<file path="config.mk">
export PLATFORM = ihp-sg13g2
export DESIGN_NAME = wr_ptr_full_gen_flat
export DESIGN_NICKNAME = d
export VERILOG_FILES = /design/src/rtl/wr_ptr_full_gen_pkg.sv /design/src/rtl/wr_ptr_full_gen_if.sv /design/src/rtl/wr_ptr_full_gen_gray2bin.sv /design/src/rtl/wr_ptr_full_gen.sv /design/src/flat_wrapper.sv
export SDC_FILE = /design/constraint.sdc
export NUM_CORES = 1
export LEC_CHECK = 0
export ABC_AREA = 1
export BUFFER_PORTS_ARGS = -buffer_cell sg13g2_buf_2
export CAP_MARGIN = 20
export CORE_MARGIN = 25
export CORE_UTILIZATION = 35
export DETAILED_ROUTE_END_ITERATION = 12
export PLACE_DENSITY = 0.68
export SYNTH_ARGS = -nofsm -noshare
export SYNTH_HDL_FRONTEND = slang
export SYNTH_SLANG_ARGS = --single-unit
</file>
<file path="constraint.sdc">
create_clock -name wclk -period 1.15 [get_ports wclk]
set_clock_uncertainty 0.1 [all_clocks]
set_input_delay 0.115 -clock wclk [delete_from_list [all_inputs] [get_ports wclk]]
set_output_delay 0.115 -clock wclk [all_outputs]
set_load 0.005 [all_outputs]
</file>
<file path="src/rtl/wr_ptr_full_gen_pkg.sv">
// Shared FIFO pointer definitions: default address width and Gray/binary helpers,
// used by both the write-side and read-side pointer blocks.
package wr_ptr_full_gen_pkg;

   localparam int DEFAULT_ADDR_SIZE = 4;
   localparam int MAX_PTR_W         = 17;

   typedef logic [MAX_PTR_W-1:0] ptr_t;

   function automatic ptr_t bin2gray(input ptr_t b);
      return b ^ (b >> 1);
   endfunction

   function automatic ptr_t gray2bin(input ptr_t g);
      ptr_t b;
      b = '0;
      for (int i = 0; i < MAX_PTR_W; i++) b[i] = ^(g >> i);
      return b;
   endfunction

endpackage

</file>
<file path="src/rtl/wr_ptr_full_gen_if.sv">
// Write-side pointer bus: write request/flag handshake plus the synchronised read pointer.
interface wr_ptr_full_gen_if
   import wr_ptr_full_gen_pkg::*;
#(
   parameter int ADDR_SIZE = DEFAULT_ADDR_SIZE
);
   logic                 winc;
   logic [ADDR_SIZE:0]   r_sync;
   logic                 wovf_clr;
   logic [ADDR_SIZE-1:0] waddr;
   logic [ADDR_SIZE:0]   wptr;
   logic                 wen;
   logic                 wfull;
   logic                 walmost_full;
   logic [ADDR_SIZE:0]   wlevel;
   logic                 wovf;

   modport master (
      output winc, r_sync, wovf_clr,
      input  waddr, wptr, wen, wfull, walmost_full, wlevel, wovf
   );

   modport slave (
      input  winc, r_sync, wovf_clr,
      output waddr, wptr, wen, wfull, walmost_full, wlevel, wovf
   );
endinterface

</file>
<file path="src/rtl/wr_ptr_full_gen_gray2bin.sv">
// Combinational Gray-to-binary converter: each binary bit is the XOR of all
// Gray bits from the MSB down to that position.
module gray2bin #(
   parameter int WIDTH = 5
) (
   input  logic [WIDTH-1:0] gray,
   output logic [WIDTH-1:0] bin
);

   always_comb begin
      // NOTE: every bit gets a default before the loop, so no partial assignment can infer a latch.
      bin = '0;
      for (int i = 0; i < WIDTH; i++) bin[i] = ^(gray >> i);
   end

endmodule

</file>
<file path="src/rtl/wr_ptr_full_gen.sv">
// Write-domain pointer and flag generator for an asynchronous FIFO: binary/Gray
// write pointer, registered full, almost-full, fill level and sticky overflow.
module wr_ptr_full_gen
   import wr_ptr_full_gen_pkg::*;
#(
   parameter int ADDR_SIZE = DEFAULT_ADDR_SIZE,
   parameter int AFULL_TH  = 2**ADDR_SIZE - 2
) (
   input  logic             wclk,
   input  logic             wrst,
   wr_ptr_full_gen_if.slave bus
);

   localparam int PTR_W = ADDR_SIZE + 1;

   logic [PTR_W-1:0] wbin;
   logic [PTR_W-1:0] wbnext;
   logic [PTR_W-1:0] wgnext;
   logic [PTR_W-1:0] rbin;
   logic [PTR_W-1:0] full_ptr;
   logic [PTR_W-1:0] level_next;
   logic [PTR_W-1:0] wptr_q;
   logic [PTR_W-1:0] wlevel_q;
   logic             wfull_q;
   logic             walmost_full_q;
   logic             wovf_q;
   logic             wen;

   gray2bin #(.WIDTH(PTR_W)) u_gray2bin (
      .gray (bus.r_sync),
      .bin  (rbin)
   );

   // Gating with wrst keeps the RAM from being written while reset is held,
   // including on the edge that coincides with reset release.
   assign wen        = bus.winc & ~wfull_q & wrst;
   assign wbnext     = wbin + PTR_W'(wen);
   assign wgnext     = PTR_W'(bin2gray(ptr_t'(wbnext)));
   // Full when the write pointer is one lap ahead: top two Gray bits inverted.
   assign full_ptr   = {~bus.r_sync[ADDR_SIZE:ADDR_SIZE-1], bus.r_sync[ADDR_SIZE-2:0]};
   assign level_next = wbnext - rbin;

   always_ff @(posedge wclk or negedge wrst) begin
      if (!wrst) begin
         wbin           <= '0;
         wptr_q         <= '0;
         wfull_q        <= 1'b0;
         walmost_full_q <= 1'b0;
         wlevel_q       <= '0;
         wovf_q         <= 1'b0;
      end else begin
         // NOTE: non-blocking assignments so every register samples pre-edge values.
         wbin           <= wbnext;
         wptr_q         <= wgnext;
         wfull_q        <= (wgnext == full_ptr);
         walmost_full_q <= (level_next >= PTR_W'(AFULL_TH));
         wlevel_q       <= level_next;
         wovf_q         <= (bus.winc & wfull_q) | (wovf_q & ~bus.wovf_clr);
      end
   end

   assign bus.waddr        = wbin[ADDR_SIZE-1:0];
   assign bus.wptr         = wptr_q;
   assign bus.wen          = wen;
   assign bus.wfull        = wfull_q;
   assign bus.walmost_full = walmost_full_q;
   assign bus.wlevel       = wlevel_q;
   assign bus.wovf         = wovf_q;

endmodule

</file>
<file path="src/flat_wrapper.sv">
// flat-port wrapper written by rule: the top's interface ports become plain ports
module wr_ptr_full_gen_flat import wr_ptr_full_gen_pkg::*;
#(
   parameter int ADDR_SIZE = DEFAULT_ADDR_SIZE,
   parameter int AFULL_TH  = 2**ADDR_SIZE - 2
)
  (wclk, wrst, bus_winc, bus_r_sync, bus_wovf_clr, bus_waddr, bus_wptr, bus_wen, bus_wfull, bus_walmost_full, bus_wlevel, bus_wovf);
  wr_ptr_full_gen_if #(.ADDR_SIZE(ADDR_SIZE)) bus_i ();
  input  logic wclk;
  input  logic wrst;
  input wire logic [$bits(bus_i.winc)-1:0] bus_winc;
  input wire logic [$bits(bus_i.r_sync)-1:0] bus_r_sync;
  input wire logic [$bits(bus_i.wovf_clr)-1:0] bus_wovf_clr;
  output wire logic [$bits(bus_i.waddr)-1:0] bus_waddr;
  output wire logic [$bits(bus_i.wptr)-1:0] bus_wptr;
  output wire logic [$bits(bus_i.wen)-1:0] bus_wen;
  output wire logic [$bits(bus_i.wfull)-1:0] bus_wfull;
  output wire logic [$bits(bus_i.walmost_full)-1:0] bus_walmost_full;
  output wire logic [$bits(bus_i.wlevel)-1:0] bus_wlevel;
  output wire logic [$bits(bus_i.wovf)-1:0] bus_wovf;
  assign bus_i.winc = bus_winc;
  assign bus_i.r_sync = bus_r_sync;
  assign bus_i.wovf_clr = bus_wovf_clr;
  assign bus_waddr = bus_i.waddr;
  assign bus_wptr = bus_i.wptr;
  assign bus_wen = bus_i.wen;
  assign bus_wfull = bus_i.wfull;
  assign bus_walmost_full = bus_i.walmost_full;
  assign bus_wlevel = bus_i.wlevel;
  assign bus_wovf = bus_i.wovf;
  wr_ptr_full_gen #(.ADDR_SIZE(ADDR_SIZE), .AFULL_TH(AFULL_TH)) u_core (.wclk(wclk), .wrst(wrst), .bus(bus_i));
endmodule
</file>
==> flow_metrics.tcl, run 1 <==
set metrics [dict create \
    drt-initial-drc-count 37 \
    ys_types 18 \
    final_cell_mix "buf_2, buf_1, dfrbpq_1, xnor2_1, nand2_1" \
    start_util_pct 37.1 \
    rrSetupSlack_ps -230 \
    dpl_cell_area_sq_mm 0.00210 \
    insertion_delay_ps 190 \
    grt_pass1_wl_um 5430 \
    cts_buffers 5 \
    cts_buffer_depth 2 \
    path_buf_inv 1 \
    use_metal3_pct 5.85 \
    worst-endpoint-required_ps 1100 \
    maxCapViolations 0 \
    slew_headroom_pct 91.5 \
    crit_family "simple AND/OR/NAND/NOR gates" \
    critPathMaxFanout 4 \
    grtUsagemetal4_pct 0 \
    synth.avg_cell_area_sq_um 17.2 \
    area_growth_pct 41.3 \
    place.gp.congestion 0.515 \
    yosysTopAreaCell "dfrbpq_1" \
    die_w_um 117 \
    boundaryPins 27 \
    vias 789 \
    grt_pass1_vias 881 \
    drive_gt1_share_pct 33.9 \
    track_usage_pct 3.65 \
    num_tap_cells 0 \
    rsz0062_at_grt "yes" \
    finalWorstSetupSlack_ps -226 \
    finalPower_mw 2.86 \
    synth_seq_cells 17 \
    cp_slowest_cell "dfrbpq_2" \
    cts_num_sinks 17 \
    slowest_delay_ps 200 \
    violations "setup timing" \
    grt_max_degree 9 \
    cts-root-buf "buf_2" \
    synthMuxAreaShare_pct 0 \
    synth_top_area_share_pct 52.8 \
    synth_comb_area_leader "simple AND/OR/NAND/NOR gates" \
    antenna_found_initial 0 \
    crit_type "flip-flop to flip-flop" \
    hpwl_um 2730 \
    num_antenna_cells 0 \
    synth-simple-area-share_pct 24.4 \
    die_h_um 117 \
    routedWlPerCell_um 20.3 \
    final_nets 176 \
    grt-busiest-layer "Metal2" \
    vias_per_cell 4.70 \
    netlist_instances 92 \
    ir_drop_mv 14.6 \
    holdWs_ps 73.5 \
    hold_path_class "input port to flip-flop" \
    outcome "finished with violations" \
    min_period_ps 1380 \
    cts_max_level 2 \
    p_per_area_mw_per_mm2 1280 \
    portBuffers 26 \
    drtAntennaViolNets 0 \
    place_ws_ps -329 \
    drv_fanout 0 \
    slew_violations 0 \
    drcViolationCount 0 \
    fmax_ghz 0.727 \
    first_pass_iters 3 \
    yosys-top-cells-area "dfrbpq_1, xnor2_1, nand2_1" \
    setup_viol 8 \
    ys_warn_count 1 \
    worstPathCellList "nor2_2 > buf_2 > nand3_1 > nand2b_1 > nand2_2 > xnor2_1 > xnor2_1 > nand3_1 > nor3_2" \
    period_share_pct 120 \
    cp-start-kind "flip-flop" \
    grt_overflow 0 \
    die-area_sq_mm 0.0137 \
    routed_wl_um 3400 \
    rows 17 \
    arrival_ps 1330 \
    yosysSeqAreaShare_pct 52.8 \
    fin_area_sq_mm 0.00223 \
    endpoint_kind "flip-flop" \
    grt_use_metal2_pct 9.10 \
    clkTransAtPathRegs_ps 50 \
    tightest_slew_ps 214 \
    cellLeakagePower_nw 136 \
    hold_violations 0 \
    synth_area_sq_mm 0.00158 \
    syn_nets 101 \
    cts_tree "built" \
    synth_compound_area_share_pct 1.72 \
    synth_xor_area_share_pct 17.5 \
    core_area_sq_mm 0.00426 \
]
[kinds of logic after synthesis]
kind of cell	Yosys count
AND/OR/NAND/NOR	43
XOR/XNOR	19
flip-flops	17
buffers and inverters	10
AO/OA/AOI/OAI	3
[layer usage]
| metal | routed length [um] | vias up |
|---|---|---|
| Metal5 | 0 | - |
| Metal3 | 1430 | 2 |
| Metal4 | 14 | 0 |
| Metal1 | - | 448 |
| Metal2 | 1960 | 339 |
[registers in the layout, indices dropped and copies added, names as in the netlist]
name	flops
u_core.bus.wlevel	5
u_core.bus.wfull	1
u_core.bus.wptr	4
u_core.bus.wovf	1
u_core.bus.walmost_full	1
u_core.wbin	5
[where the power goes]
group	internal (mW)	switching [mW]
clock network	0.0941	0.134
registers	1.22	0.0669
logic	0.672	0.671
total	1.99	0.872
[per-stage QoR]
| step | util (%) | setup TNS [ps] | std cells |
|---|---|---|---|
| floorplan | - | -306 | 92 |
| global route | 52.4 | -1850 | 168 |
| CTS | 52.2 | -874 | 168 |
| global placement | 49.3 | -952 | 156 |
| finish | 52.4 | -938 | 168 |
| detailed placement | 49.3 | -1270 | 156 |
[cells in the mapped netlist]
| library cell | instances |
|---|---|
| inv_2 | 2 |
| a21oi_1 | 1 |
| nand3_1 | 7 |
| nand2_2 | 7 |
| nand3b_1 | 1 |
| dfrbpq_1 | 17 |
| nand2_1 | 18 |
| nor2b_1 | 1 |
| nor2_2 | 1 |
| nand2b_1 | 4 |
| xnor2_1 | 15 |
| xor2_1 | 4 |
| inv_1 | 8 |
| nand4_1 | 1 |
| o21ai_1 | 2 |
| nor3_1 | 1 |
| nand2b_2 | 1 |
| and2_2 | 1 |
[path summary, 6_finish.rpt]
path,startpoint,end,depth (start not counted)
setup / recovery,u_core.bus.wfull,u_core.bus.wfull,9
hold / removal,bus_winc,u_core.bus.wovf,4
setup reg to reg,u_core.bus.wfull,u_core.bus.wfull,9
hold reg to reg,u_core.bus.wovf,u_core.bus.wovf,2
max in group asynchronous,wrst,u_core.bus.walmost_full,4
min in group asynchronous,wrst,u_core.bus.wptr[1],2
[worst reg2reg max path: stages (launching register included)]
cell and delay, ps:
dfrbpq_2 200, nor2_2 60, buf_2 100, nand3_1 110
nand2b_1 80, nand2_2 100, xnor2_1 140, xnor2_1 120
nand3_1 140, nor3_2 110
[what timing repair did]
action | CTS | global route
hold buffers | 1 | 0
setup buffers | 3 | 2
gates cloned | 0 | 0
pin swaps | 7 | 6
setup endpoints to repair | 7 | 8
gates resized for setup | 5 | 4
hold endpoints to repair | 1 | 0
[layout make-up]
class	count	area, sq um
Sequential cell	17	835
Timing Repair Buffer	68	559
Clock inverter	3	16.3
Fill cell	257	2030
Multi-Input combinational cell	65	713
Inverter	10	61.7
Clock buffer	5	45.4
Note: power is estimated with default switching activity, not from simulation.
==> run 2: changes to the inputs <==
CORE_ASPECT_RATIO = 0.9   (was unset)
GPL_ROUTABILITY_DRIVEN = 0   (was unset)
==> run 2 against run 1 <==
  * Flip-flop and latch count stayed put
  * Register-to-register slack better by 50 ps
  * Sequential power hardly changed
  * Count of clock-buffer cells in the layout stayed put
  * Non-clock buffer count is 7 higher
  * Combinational power is 7% lower
  * Largest cell class unchanged
  * Clock power is 33% higher
  * The run still ends with setup timing unresolved
  * Hold slack better by 4.9 ps
  * Critical path type is now flip-flop to primary output
  * Total power is 0.36% lower
==> flow_metrics.tcl, run 2 (synthesized netlist as in run 1, its figures left out) <==
set metrics [dict create \
    outcome "finished with violations" \
    violations "setup timing" \
    drtAntennaViolNets 0 \
    cts_buffer_depth 2 \
    slew_violations 0 \
    worstPathCellList "nor2_2 > buf_2 > buf_1 > buf_1 > buf_1 > buf_1 > buf_1 > buf_1 > buf_1 > buf_1 > buf_2" \
    slowest_delay_ps 190 \
    cts_max_level 2 \
    cts_num_sinks 17 \
    crit_type "flip-flop to primary output" \
    multi_input_area_sq_um 702 \
    tightest_slew_ps 245 \
    hold_path_class "input port to flip-flop" \
    clkTransAtPathRegs_ps 40 \
    grt_max_degree 9 \
    place_ws_ps -300 \
    path_common_cell "buf_1" \
    finalWorstSetupSlack_ps -196 \
    wl_metal2_um 1750 \
    route.metal4.wl_um 24 \
    path_buf_inv 10 \
    routedWlPerCell_um 18.3 \
    rows 16 \
    first_pass_iters 4 \
    drive_gt1_share_pct 29.7 \
    drcViolationCount 0 \
    final_cell_mix "buf_1, buf_2, nand2_1, dfrbpq_1, xnor2_1" \
    die-area_sq_mm 0.0137 \
    cts_buffers 5 \
    ir_drop_mv 13.6 \
    cts-root-buf "buf_4" \
    hold_violations 0 \
    core_area_sq_mm 0.00424 \
    seq_area_sq_um 835 \
    tns_ps -936 \
    boundaryPins 27 \
    final_core_util_pct 54.1 \
    insertion_delay_ps 180 \
    num_antenna_cells 0 \
    holdWs_ps 78.4 \
    fillerInstances 259 \
    rsz0062_at_grt "yes" \
    routed_wl_um 3200 \
    arrival_ps 1130 \
    die_w_um 121 \
    antenna_found_initial 0 \
    grt_pass1_wl_um 4990 \
    setup_viol 8 \
    p_per_area_mw_per_mm2 1240 \
    drt-initial-drc-count 46 \
    cp_slowest_cell "dfrbpq_2" \
    drv_fanout 0 \
    cts_tree "built" \
    vias_per_cell 4.56 \
    start_util_pct 37.2 \
    slew_headroom_pct 90.2 \
    worst-endpoint-required_ps 940 \
    hpwl_um 2550 \
    endpoint_kind "primary output" \
    fmax_ghz 0.743 \
    cp-start-kind "flip-flop" \
    finalPower_mw 2.85 \
    cellLeakagePower_nw 132 \
    critPathMaxFanout 4 \
    area_growth_pct 45.3 \
    min_period_ps 1350 \
    wl_metal3_um 1420 \
    period_share_pct 117 \
    crit_family "buffers and inverters" \
    mostFrequentLayoutCell "buf_1" \
    track_usage_pct 3.44 \
    final_nets 183 \
    maxCapViolations 0 \
    grt_pass1_vias 838 \
    die_h_um 114 \
    grt_overflow 0 \
    num_tap_cells 0 \
    vias 798 \
    portBuffers 26 \
]
==> run 2: cell count changes in the layout (fill, tap and decap cells not counted), moves of 2 or more <==
cell     before  now
buf_1        36   43
buf_2        36   31
buf_4         0    5
inv_1         9   11
inv_2         4    2
nand2_1      13   17
nand2_2      12    8
==> run 2: area by class of cell <==
| class | instances | area share (%) |
|---|---|---|
| clock inverter | 3 | 0.712 |
| clock buffer | 5 | 3.16 |
| inverter | 10 | 2.53 |
| multi-input combinational | 65 | 30.6 |
| sequential | 17 | 36.4 |
| timing repair buffer | 75 | 26.6 |
==> run 2: routing by layer <==
metal	GRT usage [%]	share of wire, %
Metal4	0	0.75
Metal3	5.51	44
Metal2	8.60	55
Metal5	0	0
==> run 2: power breakdown <==
part	total [mW]	switching, mW	internal [mW]
Sequential	1.29	0.0671	1.23
Combinational	1.25	0.593	0.661
Clock	0.303	0.136	0.167
==> run 2: final timing paths <==
check	depth (start not counted)	slack, ps	end	startpoint
hold / removal	4	80	u_core.bus.wovf	bus_winc
setup reg to reg	14	-180	u_core.bus.walmost_full	u_core.bus.wfull
hold reg to reg	2	210	u_core.bus.wovf	u_core.bus.wovf
min in group asynchronous	2	110	u_core.bus.wptr[0]	wrst
setup / recovery	11	-200	bus_wen	u_core.bus.wfull
max in group asynchronous	4	290	u_core.bus.walmost_full	wrst
==> run 2: worst register-to-register path, stage by stage (launching register included) <==
cell and delay [ps]:
dfrbpq_2 190, nor2_2 60, buf_2 100, nand3_1 120, nand2b_1 80, nand2_2 80
buf_2 100, inv_1 40, nand2_1 60, nand2_2 50, nand2_1 60, nand2_1 50
nand2_2 50, nand2_2 30, nand2_1 50
==> run 2: metrics by stage <==
stage                     instances  instance area [sq um]
after floorplan                  92                   1580
after global placement          156                   2100
after detailed placement        156                   2100
after CTS                       170                   2250
after global routing            175                   2290
final                           175                   2290
==> run 2: timing repair <==
action / CTS / global route
gates cloned: 0 / 0
setup buffers: 7 / 8
endpoints found under the hold margin: 1 / 0
endpoints found under the setup margin: 7 / 8
pin swaps: 5 / 8
resized for setup: 3 / 1
hold buffers: 1 / 0
